===== src/rtl/uart_bytes_rx.sv =====
// Multi-byte UART receiver: 8N1 bit receiver plus word assembly.
// Build with UART_BYTES_RX_TIMEOUT_EN to drop stale partial words.
//
// Ports:
//   sys_clk            system clock
//   sys_rst_n          asynchronous reset, active low
//   uart_rxd           serial line, asynchronous to sys_clk
//   uart_bytes_data    last complete word, first byte in the low lane
//   uart_bytes_done    1-cycle pulse, uart_bytes_data valid from this cycle
//   uart_frame_err     1-cycle pulse, stop bit sampled low
//   uart_bytes_timeout 1-cycle pulse, partial word dropped after idle
module uart_bytes_rx #(
    parameter int BYTES        = 2,
    parameter int BPS          = 9_600,
    parameter int CLK_FRE      = 50_000_000,
    parameter int TIMEOUT_BITS = 20
) (
    input  logic               sys_clk,
    input  logic               sys_rst_n,
    input  logic               uart_rxd,
    output logic [BYTES*8-1:0] uart_bytes_data,
    output logic               uart_bytes_done,
    output logic               uart_frame_err,
    output logic               uart_bytes_timeout
);

    localparam int BPS_CNT = CLK_FRE / BPS;
    localparam int CNT_W   = $clog2(BPS_CNT);
    localparam int BC_W    = $clog2(BYTES) + 1;

    localparam logic [CNT_W-1:0] SMP  = CNT_W'(BPS_CNT / 2);
    localparam logic [CNT_W-1:0] LAST = CNT_W'(BPS_CNT - 1);
    localparam logic [BC_W-1:0]  LAST_BYTE = BC_W'(BYTES - 1);

    typedef enum logic [1:0] {
        IDLE,
        START,
        DATA,
        STOP
    } state_t;

    state_t state, state_nxt;

    logic               rxd_s1, rxd_s2, rxd_d;
    logic [CNT_W-1:0]   clk_cnt;
    logic [2:0]         bit_cnt;
    logic [7:0]         shift_reg;
    logic [BC_W-1:0]    byte_cnt;
    logic [BYTES*8-1:0] partial;
    logic [BYTES*8-1:0] word_nxt;

    logic start_det, at_smp, at_last, stop_smp, timeout_hit;

    // rxd_d is the previous synchronized value, for edge detection.
    always_ff @(posedge sys_clk or negedge sys_rst_n) begin
        if (!sys_rst_n) begin
            rxd_s1 <= 1'b1;
            rxd_s2 <= 1'b1;
            rxd_d  <= 1'b1;
        end else begin
            rxd_s1 <= uart_rxd;
            rxd_s2 <= rxd_s1;
            rxd_d  <= rxd_s2;
        end
    end

    assign start_det = rxd_d & ~rxd_s2;
    assign at_smp    = (clk_cnt == SMP);
    assign at_last   = (clk_cnt == LAST);
    assign stop_smp  = (state == STOP) && at_smp;

    always_ff @(posedge sys_clk or negedge sys_rst_n) begin
        if (!sys_rst_n) state <= IDLE;
        else            state <= state_nxt;
    end

    always_comb begin
        state_nxt = state;
        unique case (state)
            IDLE:  if (start_det) state_nxt = START;
            START: begin
                if (at_smp && rxd_s2) state_nxt = IDLE;
                else if (at_last)     state_nxt = DATA;
            end
            DATA:  if (at_last && bit_cnt == 3'd7) state_nxt = STOP;
            // Leave at mid stop bit so a back-to-back start edge is seen.
            STOP:  if (at_smp) state_nxt = IDLE;
            default: state_nxt = IDLE;
        endcase
    end

    // Word as it would look with the current byte merged in.
    always_comb begin
        word_nxt = partial;
        word_nxt[8*byte_cnt +: 8] = shift_reg;
    end

    always_ff @(posedge sys_clk or negedge sys_rst_n) begin
        if (!sys_rst_n) begin
            clk_cnt   <= '0;
            bit_cnt   <= '0;
            shift_reg <= '0;
        end else begin
            if (state == IDLE || state_nxt == IDLE) clk_cnt <= '0;
            else if (at_last)                       clk_cnt <= '0;
            else                                    clk_cnt <= clk_cnt + 1'b1;

            if (state == START)             bit_cnt <= '0;
            else if (state == DATA && at_last) bit_cnt <= bit_cnt + 1'b1;

            if (state == DATA && at_smp)
                shift_reg <= {rxd_s2, shift_reg[7:1]};
        end
    end

    always_ff @(posedge sys_clk or negedge sys_rst_n) begin
        if (!sys_rst_n) begin
            byte_cnt           <= '0;
            partial            <= '0;
            uart_bytes_data    <= '0;
            uart_bytes_done    <= 1'b0;
            uart_frame_err     <= 1'b0;
            uart_bytes_timeout <= 1'b0;
        end else begin
            uart_bytes_done    <= 1'b0;
            uart_frame_err     <= 1'b0;
            uart_bytes_timeout <= 1'b0;
            if (stop_smp) begin
                if (rxd_s2) begin
                    if (byte_cnt == LAST_BYTE) begin
                        uart_bytes_data <= word_nxt;
                        uart_bytes_done <= 1'b1;
                        byte_cnt        <= '0;
                        partial         <= '0;
                    end else begin
                        partial  <= word_nxt;
                        byte_cnt <= byte_cnt + 1'b1;
                    end
                end else begin
                    uart_frame_err <= 1'b1;
                    byte_cnt       <= '0;
                    partial        <= '0;
                end
            end else if (timeout_hit) begin
                uart_bytes_timeout <= 1'b1;
                byte_cnt           <= '0;
                partial            <= '0;
            end
        end
    end

`ifdef UART_BYTES_RX_TIMEOUT_EN
    localparam int TO_CYC = TIMEOUT_BITS * BPS_CNT;
    localparam int TO_W   = $clog2(TO_CYC + 1);

    logic [TO_W-1:0] idle_cnt;
    logic            idle_run;

    assign idle_run = (state == IDLE) && (byte_cnt != '0) && !start_det;
    assign timeout_hit = idle_run && (idle_cnt == TO_W'(TO_CYC - 1));

    always_ff @(posedge sys_clk or negedge sys_rst_n) begin
        if (!sys_rst_n)       idle_cnt <= '0;
        else if (!idle_run)   idle_cnt <= '0;
        else if (timeout_hit) idle_cnt <= '0;
        else                  idle_cnt <= idle_cnt + 1'b1;
    end
`else
    assign timeout_hit = 1'b0;
`endif

endmodule


===== config.mk =====
export PLATFORM = ihp-sg13g2
export DESIGN_NAME = uart_bytes_rx
export DESIGN_NICKNAME = d
export VERILOG_FILES = /design/src/rtl/uart_bytes_rx.sv
export SDC_FILE = /design/constraint.sdc
export NUM_CORES = 1
export LEC_CHECK = 0
export BUFFER_PORTS_ARGS = -buffer_cell sg13g2_buf_2
export CAP_MARGIN = 20
export CORE_MARGIN = 22
export CORE_UTILIZATION = 25
export DETAILED_ROUTE_END_ITERATION = 10
export GPL_TIMING_DRIVEN = 1
export SYNTH_ARGS = -nofsm -noshare
export SYNTH_HDL_FRONTEND = slang
export SYNTH_SLANG_ARGS = --single-unit

===== constraint.sdc =====
create_clock -name sys_clk -period 2 [get_ports sys_clk]
set_input_delay 0.1 -clock sys_clk [delete_from_list [all_inputs] [get_ports sys_clk]]
set_output_delay 0.1 -clock sys_clk [all_outputs]
set_load 0.005 [all_outputs]

Yosys cells after proc, flatten, opt, wreduce, memory -nomap -nowiden
Index checks and enable logic that the tools add are counted.

storage, ports and cells
  bits in latches = 0
  input bits = 3
  ROM bits = 0
  output and inout bits = 19
  bits in registers = 65
  memory bits (writable) = 0
  memories kept = 0

operators by class
  order comparisons = 0
  add/sub/neg operators = 4
  mux-type cells = 22
  reduce and logical (&&, ||, !) cells = 10
  $mul = 0
  bitwise gates (word level) = 2
  div/mod/pow operators = 0
  shift operators = 2
  equal/unequal tests = 7

operators with widths
  cell                     number
  $mux 16                  3
  $neg 5->34               1
  $shift 8x34->16 const A  1
  $shiftx 8x34->16         1
  $mux 13                  2
  $bwmux 16                1
  $mux 2                   8
  $add 13x1->13 const B    1
  $eq 13x12->1 const B     1
  $eq 13x13->1 const B     1
  $pmux 2 s4               1
  $mux 3                   2
  $logic_and 1x1->1        5
  $mux 1                   5
  $eq 2x1->1 const B       2
  $eq 2x2->1 const B       2
  $logic_not 2->1          2
  $add 3x1->3 const B      1
  $eq 3x3->1 const B       1
  $reduce_and 3->1         1
  $add 2x1->2 const B      1
  $reduce_bool 2->1        1
  $and 1x1->1              1
  $logic_or 1x1->1         1
  $not 1->1                1

Depth between registers and ports, before layout
Gate-level depths: netlist of run 1.

  depth in word-level cells = 7
  gate-level depth with buffers = 7
  mapped depth without buffers = 5

Least setup slack after synthesis of run 1
OpenSTA, ideal clock, no wires.

  path kind = register -> register
  start = register clk_cnt[3]
  end = register partial[0]
  slack = 0.731 ns
  arrival = 1.143 ns
  data required time = 1.873 ns
  stages on the path, launching flop included = 8
  path through = dfrbpq_1 > nand3_1 > nor4_2 > nand4_1 > buf_4 > or4_1 > buf_4 > o21ai_1

between the ends
  cells in the longest elaborated chain, start to end = 2

ends and longest elaborated chain
  item                    RTL line  RTL
  start, declared         45        logic [CNT_W-1:0] clk_cnt;
  start signal, assigned  106       else clk_cnt <= clk_cnt + 1'b1;
  $eq 13x12->1            68        assign at_smp = (clk_cnt == SMP);
  $logic_and 1x1->1       70        assign stop_smp = (state == STOP) && at_smp;
  end signal, assigned    136       partial <= word_nxt;
  end, declared           49        logic [BYTES*8-1:0] partial;

No other way between the ends.
A chain may end at the register's enable or synchronous reset.

Worst setup path after layout of run 1
  start = register clk_cnt[3]
  end = register partial[7]

Same word-level chain as after synthesis.

==> results of run 1 <==
==> path summary, 6_finish.rpt <==
check / to / cells past startpoint / startpoint
max: partial[7] / 5 / clk_cnt[3]
min: rxd_s2 / 0 / rxd_s1
min in group asynchronous: clk_cnt[9] / 2 / sys_rst_n
max in group asynchronous: partial[1] / 4 / sys_rst_n
max reg2reg: partial[7] / 5 / clk_cnt[3]
min reg2reg: rxd_s2 / 0 / rxd_s1
==> repair_timing <==
item	in CTS	in global routing
hold buffers	1	1
resized for setup	0	0
endpoints found under the hold margin	1	1
==> layer usage <==
metal   share of wire, %  routed length [um]  vias up
Metal5                 0                   0        -
Metal4               1.3                  92        0
Metal3                45                3170       28
Metal2                54                3790      787
Metal1                 -                   -      964
==> synthesized netlist by cell type (all sizes together) <==
library cell	count
dfrbpq	57
nand2	38
o21ai	34
nor2	22
inv	17
buf	11
mux2	9
nand3	7
nand2b	6
nand4	6
xnor2	6
xor2	6
nor4	5
nor3	4
or4	3
a21oi	2
a22oi	2
and3	2
nor2b	2
a21o	1
and4	1
or2	1
tielo	1
==> through the flow <==
step	utilization [%]	power, mW
2_1_floorplan	-	1.70
3_3_place_gp	26.6	1.74
3_5_place_dp	26.6	1.74
4_1_cts	29.1	2.69
5_1_grt	29.2	2.76
6_report	29.2	2.67
==> power groups by stage <==
| stage | Sequential, mW | Clock [mW] | Combinational (mW) |
|---|---|---|---|
| floorplan | 1.64 | 0 | 0.0569 |
| global placement | 1.65 | 0 | 0.0882 |
| detailed placement | 1.65 | 0 | 0.0900 |
| CTS | 1.64 | 0.955 | 0.0923 |
| global route | 1.64 | 1.01 | 0.105 |
| finish | 1.64 | 0.940 | 0.0929 |
==> cell families (layout without fill, tap and decap cells) <==
kind of cell	count (synthesis)	after routing	synth area share [%]
AOI/OAI and AO/OA	39	39	7.98
xor gates and xnor gates	12	12	3.85
buffers and inverters	28	81	4.29
DFF	57	57	61.7
muxes	9	9	3.61
other	1	1	0.160
and+or+nand+nor	97	97	18.4
==> layout make-up <==
type | count | area [um2]
clock buffer | 17 | 392
clock inverter | 7 | 38.1
fill | 1196 | 12600
inverter | 17 | 92.5
multi-input combinational | 157 | 1530
sequential | 57 | 2790
tie | 1 | 7.26
timing repair buffer | 40 | 347
==> critical path: cells and delay by family (launching register included) <==
kind,cells,cell delay [ps]
simple gates,4,1140
compound gates,1,130
flops,1,210
==> results.cfg, run 1 <==
[cells_and_area]
top_regs = uart_bytes_data x16, clk_cnt x13
layout_commonest_cell = dfrbpq_1
syn2layout_area_growth_pct = 14.9
final_cell_mix = dfrbpq_1, nand2_1, o21ai_1
finalNonFillerCells = 296
antenna_cells = 0
top_register = uart_bytes_data
drive_gt1_share_pct = 13.2
final_nets = 294
post-route-cell-area_mm2 = 0.00520
largest_reg_flops = 16

[global_routing]
grt_pass1_wl_um = 11600
grt_start_max_net_pins = 17
grt_pass1_vias = 1906
grt_overflow = 0
grtUsagemetal2_pct = 8.45
use_metal4_pct = 0
grt_busiest_layer = Metal2
use_metal3_pct = 5.43
grt_antenna_before_repair = 0
grt_util_all_layers_pct = 3.38

[power]
clock_power_share_pct = 35.2
p_per_area_mw_per_mm2 = 514
leakagePower_nw = 807
combinationalPowerShare_pct = 3.5
internal_power_mw = 2.25
seqPwrFrac_pct = 61.3
p_switching_uw = 423
peakVddDrop_mv = 3.81
switching_share_pct = 15.8

[yosys]
ys_seq_elements = 57
netlist_instances = 243
synth_top_area_share_pct = 61.7
synth_area_mm2 = 0.00452
synth_largest_area_cell = dfrbpq_1
avgSynthCellArea_um2 = 18.6
synthDistinctLibCells = 26
synth.area.top_cells = dfrbpq_1, o21ai_1, nand2_1
ys_seq_area_share_pct = 61.7
synth_nets = 246
yosysWarningCount = 1

[sta]
rsz0062_at_grt = no
slew_headroom_pct = 76.8
drv_fanout = 1
final.min_clock_period_ps = 1610
hold_violations = 0
worstMarginPinSlew_ps = 581
worst_slack_ps = 387
post-route-period-util_pct = 80.7
skew_ps = 2.96
slew_violations = 0
holdWs_ps = 193
finalSetupTns_ps = 0
setup_violations = 0
max_freq_mhz = 620

[setup_path]
startpoint_type = flop
path_class = reg -> reg
arrival_ps = 1810
cp_max_fo = 8
worst_path_largest_cell_delay_ps = 350
slowest_stage = or4_1
endpoint_kind = flop
r2r_setup_slack_ps = 390
worstPathRequired_ps = 2190
crit_chain = nand3_1 > nor4_2 > nand4_1 > or4_1 > o21ai_1

[cts]
cts_tree = built
insertion_delay_ps = 330
cts_buffers = 17
postCtsSetupRepairBufs = 0
cts_root_buf = buf_4
cts_buffer_depth = 2
cts.sinks = 57
ctsHtreeMaxLevel = 4
path_clk_slew_ps = 30

[placed_design]
dp.cells = 270
dpl.hpwl_um = 5320
placedInstanceArea_mm2 = 0.00474
place_ws_ps = 396
port_buffers = 20
gp_congestion = 0.468

[detailed_routing]
first_iter_violations = 42
first_pass_iters = 4
vias = 1779
vias_per_cell = 6.01
drc = 0
drt-total-wl_um = 7050
wl_per_cell_um = 23.8
ant_nets = 0

[status]
status = finished with violations
violations = max-fanout violations

[floorplan]
nWellTaps = 0
die_x_um = 179
core_mm2 = 0.0178
top_level_ports = 22
fp.dieH_um = 179
dieArea_mm2 = 0.0319
rows = 35
initial_core_util_pct = 25.4

[job]
drv_cap = 0

[hold_path]
hold_class = reg -> reg
(Power assumes the default switching activity.)
==> inputs of run 2 (changes only) <==
Clock period 2 ns to 1.44 ns, I/O delays scaled along.
==> run 2 against run 1 <==
  * The run still ends with max-fanout violations unresolved
  * Worst setup slack worse by 270 ps
  * Clock skew about the same
  * Critical path depth up 1
  * Via count up 0.11%
  * Register-to-register slack worse by 270 ps
  * Combinational power up 35%
  * Design area up 1.6%
  * Utilization up 0.48 points
  * Highest routed layer unchanged
  * Fmax up 22%
  * Non-clock buffer count up 7
  * Largest power group unchanged
  * Clock-buffer cell count unchanged
==> results.cfg, run 2 (synthesis results as in run 1) <==
[setup_path]
path_buf_inv = 1
critical-path-top-delay-family = simple AND/OR/NAND/NOR gates
path_class = reg -> reg
r2r_cells = 6
critPathLaunch = clk_cnt[3]
worstPathRequired_ps = 1630
arrival_ps = 1520
r2r_start = clk_cnt[3]
worst_path_largest_cell_delay_ps = 310
worst-path-stages = 6
cp_max_fo = 8
crit-reg2reg-capture = partial[6]
startpoint_type = flop
endpoint_kind = flop
crit_chain = nand3_1 > nor4_2 > buf_2 > nand4_1 > or4_1 > o21ai_1
endpoint = partial[6]
slowest_stage = or4_1
r2r_setup_slack_ps = 120

[detailed_routing]
drc = 0
vias = 1781
drt-total-wl_um = 7160
vias_per_cell = 5.88
first_iter_violations = 45
first_pass_iters = 4
ant_nets = 0
wl_per_cell_um = 23.6

[placed_design]
port_buffers = 20
dp.cells = 275
placedInstanceArea_mm2 = 0.00479
dpl.hpwl_um = 5330
gp_congestion = 0.470

[sta]
worstMarginPinSlew_ps = 310
skew_ps = 3.25
slew_headroom_pct = 87.6
slew_violations = 0
hold_violations = 0
setup_violations = 0
post-route-period-util_pct = 91.9
finalSetupTns_ps = 0
final.min_clock_period_ps = 1320
rsz0062_at_grt = no
max_freq_mhz = 756
drv_fanout = 1
holdWs_ps = 194

[cells_and_area]
largest_reg_flops = 16
finalNonFillerCells = 303
final.fill_count = 1191
final_cell_mix = dfrbpq_1, nand2_1, o21ai_1
drive_gt1_share_pct = 15.5
syn2layout_area_growth_pct = 16.8
final_nets = 301
antenna_cells = 0
final_util_pct = 29.7
post-route-cell-area_mm2 = 0.00528
top_regs = uart_bytes_data x16, clk_cnt x13
layout_commonest_cell = dfrbpq_1
top_register = uart_bytes_data

[hold_path]
hold_class = reg -> reg

[global_routing]
grt_util_all_layers_pct = 3.36
grt_antenna_before_repair = 0
grt_pass1_wl_um = 11500
grt_overflow = 0
grt_start_max_net_pins = 17
grt_pass1_vias = 1899

[floorplan]
fp.dieH_um = 179
die_x_um = 179
top_level_ports = 22
core_mm2 = 0.0178
initial_core_util_pct = 25.4
dieArea_mm2 = 0.0319
rows = 35
nWellTaps = 0

[cts]
cts_root_buf = buf_4
cts_buffer_depth = 2
insertion_delay_ps = 330
cts_buffers = 17
cts_tree = built
cts.sinks = 57
path_clk_slew_ps = 30
ctsHtreeMaxLevel = 4

[job]
drv_cap = 0

[power]
p_per_area_mw_per_mm2 = 702
leakagePower_nw = 804
peakVddDrop_mv = 11.0

[status]
violations = max-fanout violations
status = finished with violations
## run 2: cell types whose count changed in the layout (fill, tap and decap cells not counted)
cell	previous run	this run
nor4_1	4	3
nor4_2	1	2
buf_4	1	3
buf_2	21	26
## run 2: worst min path at each step
stage,slack [ps],start,depth (start not counted),to
after global placement,190,uart_rxd,2,rxd_s1
after floorplan,120,uart_rxd,1,rxd_s1
after detailed placement,190,rxd_s1,0,rxd_s2
final,190,rxd_s1,0,rxd_s2
after CTS,200,rxd_s1,0,rxd_s2
after global routing,190,uart_rxd,3,rxd_s1
## run 2: layout make-up
cell class / instances / area [um2] / area share (%)
clock buffer: 17 / 392 / 7.42
timing repair buffer: 47 / 421 / 7.97
clock inverter: 7 / 38.1 / 0.721
tie: 1 / 7.26 / 0.137
multi-input combinational: 157 / 1540 / 29.2
inverter: 17 / 92.5 / 1.75
sequential: 57 / 2790 / 52.9
## run 2: per-layer routing
metal   track usage, %  wire length (um)  vias up
Metal5               0                 0        -
Metal3            5.41              3190       18
Metal1               -                 -      972
Metal4               0                79        0
Metal2            8.38              3890      791
## run 2: repair_timing
| action | 4_1_cts | 5_1_grt |
|---|---|---|
| setup endpoints to repair | 0 | 27 |
| setup buffers | 0 | 2 |
| hold buffers | 2 | 0 |
| endpoints found under the hold margin | 4 | 0 |
| resized for setup | 0 | 1 |
## run 2: through the flow
step                power (mW)  setup WS (ps)
floorplan                 2.36            171
global placement          2.42          -5.00
detailed placement        2.42           14.8
CTS                       3.73           1.86
global route              3.83           42.4
finish                    3.71            117
## run 2: worst register-to-register path: stages, from the launching register on
cell and delay (ps):
dfrbpq_1 220, nand3_1 130, nor4_2 110, buf_2 130, nand4_1 150, or4_1 310
o21ai_1 130
## run 2: power by group
group / total, mW / switching (mW) / internal [mW]
combinational: 0.125 / 0.0732 / 0.0520
sequential: 2.28 / 0.0578 / 2.22
clock: 1.31 / 0.455 / 0.850
==> inputs of run 3 (changes only) <==
Settings changed: CORE_UTILIZATION 25 to 29, SETUP_SLACK_MARGIN set to 0.3.
==> run 3 against run 2 <==
  * The run still ends with max-fanout violations unresolved
  * Clock-buffer cell count is 8 higher
  * Critical path depth is 2 higher
  * First-iteration DRC count is 49% higher
  * Worst setup slack better by 110 ps
  * Fmax is 8.9% higher
  * Critical endpoint is now state[0]
  * Largest cell class unchanged
  * Largest power group unchanged
  * Highest routed layer unchanged
==> results.cfg, run 3 (synthesis results as in run 1) <==
[status]
status = finished with violations
violations = max-fanout violations

[power]
peakVddDrop_mv = 8.92
leakagePower_nw = 618
p_per_area_mw_per_mm2 = 662
fin_total_pwr_mw = 3.83

[setup_path]
crit_chain = or2_1 > buf_1 > or4_1 > buf_1 > nor4_2 > buf_4 > nand4_1 > nand3_1
path_buf_inv = 3
worstPathRequired_ps = 1650
endpoint_kind = flop
startpoint_type = flop
r2r_start = clk_cnt[7]
critPathMostFrequentCell = buf_1
critical-path-top-delay-family = simple AND/OR/NAND/NOR gates
path_class = reg -> reg
worst_path_largest_cell_delay_ps = 180
r2r_setup_slack_ps = 230
arrival_ps = 1420
crit-reg2reg-capture = state[0]
slowest_stage = dfrbpq_2
cp_max_fo = 6
r2r_cells = 8

[placed_design]
port_buffers = 20
gp_congestion = 0.465
placedInstanceArea_mm2 = 0.00480
dpl.hpwl_um = 5300

[floorplan]
fp.dieH_um = 169
top_level_ports = 22
nWellTaps = 0
dieArea_mm2 = 0.0285
rows = 32
core_mm2 = 0.0151
die_x_um = 169
initial_core_util_pct = 30.0

[cells_and_area]
final_util_pct = 38.4
final_nets = 330
layout_commonest_cell = dfrbpq_1
final_cell_mix = dfrbpq_1, buf_1, o21ai_1
final.fill_count = 925
post-route-cell-area_mm2 = 0.00579
antenna_cells = 0
syn2layout_area_growth_pct = 28.1
drive_gt1_share_pct = 23.2
top_register = uart_bytes_data
largest_reg_flops = 16
top_regs = uart_bytes_data x16, clk_cnt x13

[cts]
cts_tree = built
path_clk_slew_ps = 30
cts.sinks = 57
ctsHtreeMaxLevel = 4
cts_buffers = 17
cts_root_buf = buf_4
insertion_delay_ps = 330
cts_buffer_depth = 2

[sta]
hold_violations = 0
worstMarginPinSlew_ps = 233
finalSetupTns_ps = 0
slew_violations = 0
skew_ps = 4.10
rsz0062_at_grt = yes
post-route-period-util_pct = 84.3
max_freq_mhz = 824
final.min_clock_period_ps = 1210
setup_violations = 0
slew_headroom_pct = 90.7
drv_fanout = 1

[hold_path]
min_from = rxd_s1
hold_end = rxd_s2
hold_depth = 0
hold_class = reg -> reg

[global_routing]
grt_overflow = 0
grt_antenna_before_repair = 0
use_metal4_pct = 0
grt_start_max_net_pins = 17
grt_util_all_layers_pct = 3.84
grt_pass1_wl_um = 12400
grtUsagemetal2_pct = 9.95
grt_busiest_layer = Metal2
grt_pass1_vias = 1984
use_metal3_pct = 5.89

[detailed_routing]
vias_per_cell = 5.88
ant_nets = 0
first_iter_violations = 67
wl_per_cell_um = 23.5
drt-total-wl_um = 8000
drc = 0
first_pass_iters = 4
vias = 1998

[job]
drv_cap = 0
run 3: cell types whose count changed in the layout (fill, tap and decap cells not counted), sizes merged:
cell and change:
buf +37
run 3: cell type report:
type	count	area (um2)	share of cell area, %
Inverter	17	92.5	1.60
Multi-Input combinational cell	157	1610	27.9
Tie cell	1	7.26	0.125
Clock buffer	25	450	7.77
Timing Repair Buffer	76	782	13.5
Sequential cell	57	2810	48.5
Clock inverter	7	38.1	0.658
run 3: power breakdown:
part | total, mW | switching (mW) | internal, mW
sequential | 2.28 | 0.0490 | 2.23
clock | 1.40 | 0.486 | 0.912
combinational | 0.161 | 0.0977 | 0.0630
total | 3.83 | 0.632 | 3.20
run 3: per-layer routing:
layer   share of wire [%]  vias to the layer above  wire (um)
Metal4                1.7                        0        135
Metal3                 41                       32       3270
Metal1                  -                     1038          -
Metal2                 57                      928       4590
Metal5                  0                        -          0
run 3: what timing repair did:
item,4_1_cts,5_1_grt
pin swaps,12,14
cloned,0,0
setup buffers,20,11
hold buffers,2,0
resized for setup,20,28
endpoints found under the setup margin,50,51
hold endpoints to repair,5,0
run 3: worst max-delay path by stage:
stage	depth (start not counted)	to	start	slack [ps]
final	8	state[0]	clk_cnt[7]	230
after global routing	6	partial[4]	clk_cnt[7]	140
after CTS	6	partial[2]	clk_cnt[12]	210
after detailed placement	6	uart_bytes_data[7]	clk_cnt[5]	90
after global placement	5	partial[4]	clk_cnt[5]	160
after floorplan	7	partial[0]	clk_cnt[5]	230
run 3: metrics by stage:
step / worst slack, ps / hold WS (ps) / instances
2_1_floorplan: 228 / 123 / 243
3_3_place_gp: 158 / 186 / 275
3_5_place_dp: 86.6 / 187 / 275
4_1_cts: 214 / 196 / 329
5_1_grt: 137 / 197 / 340
6_report: 226 / 195 / 340
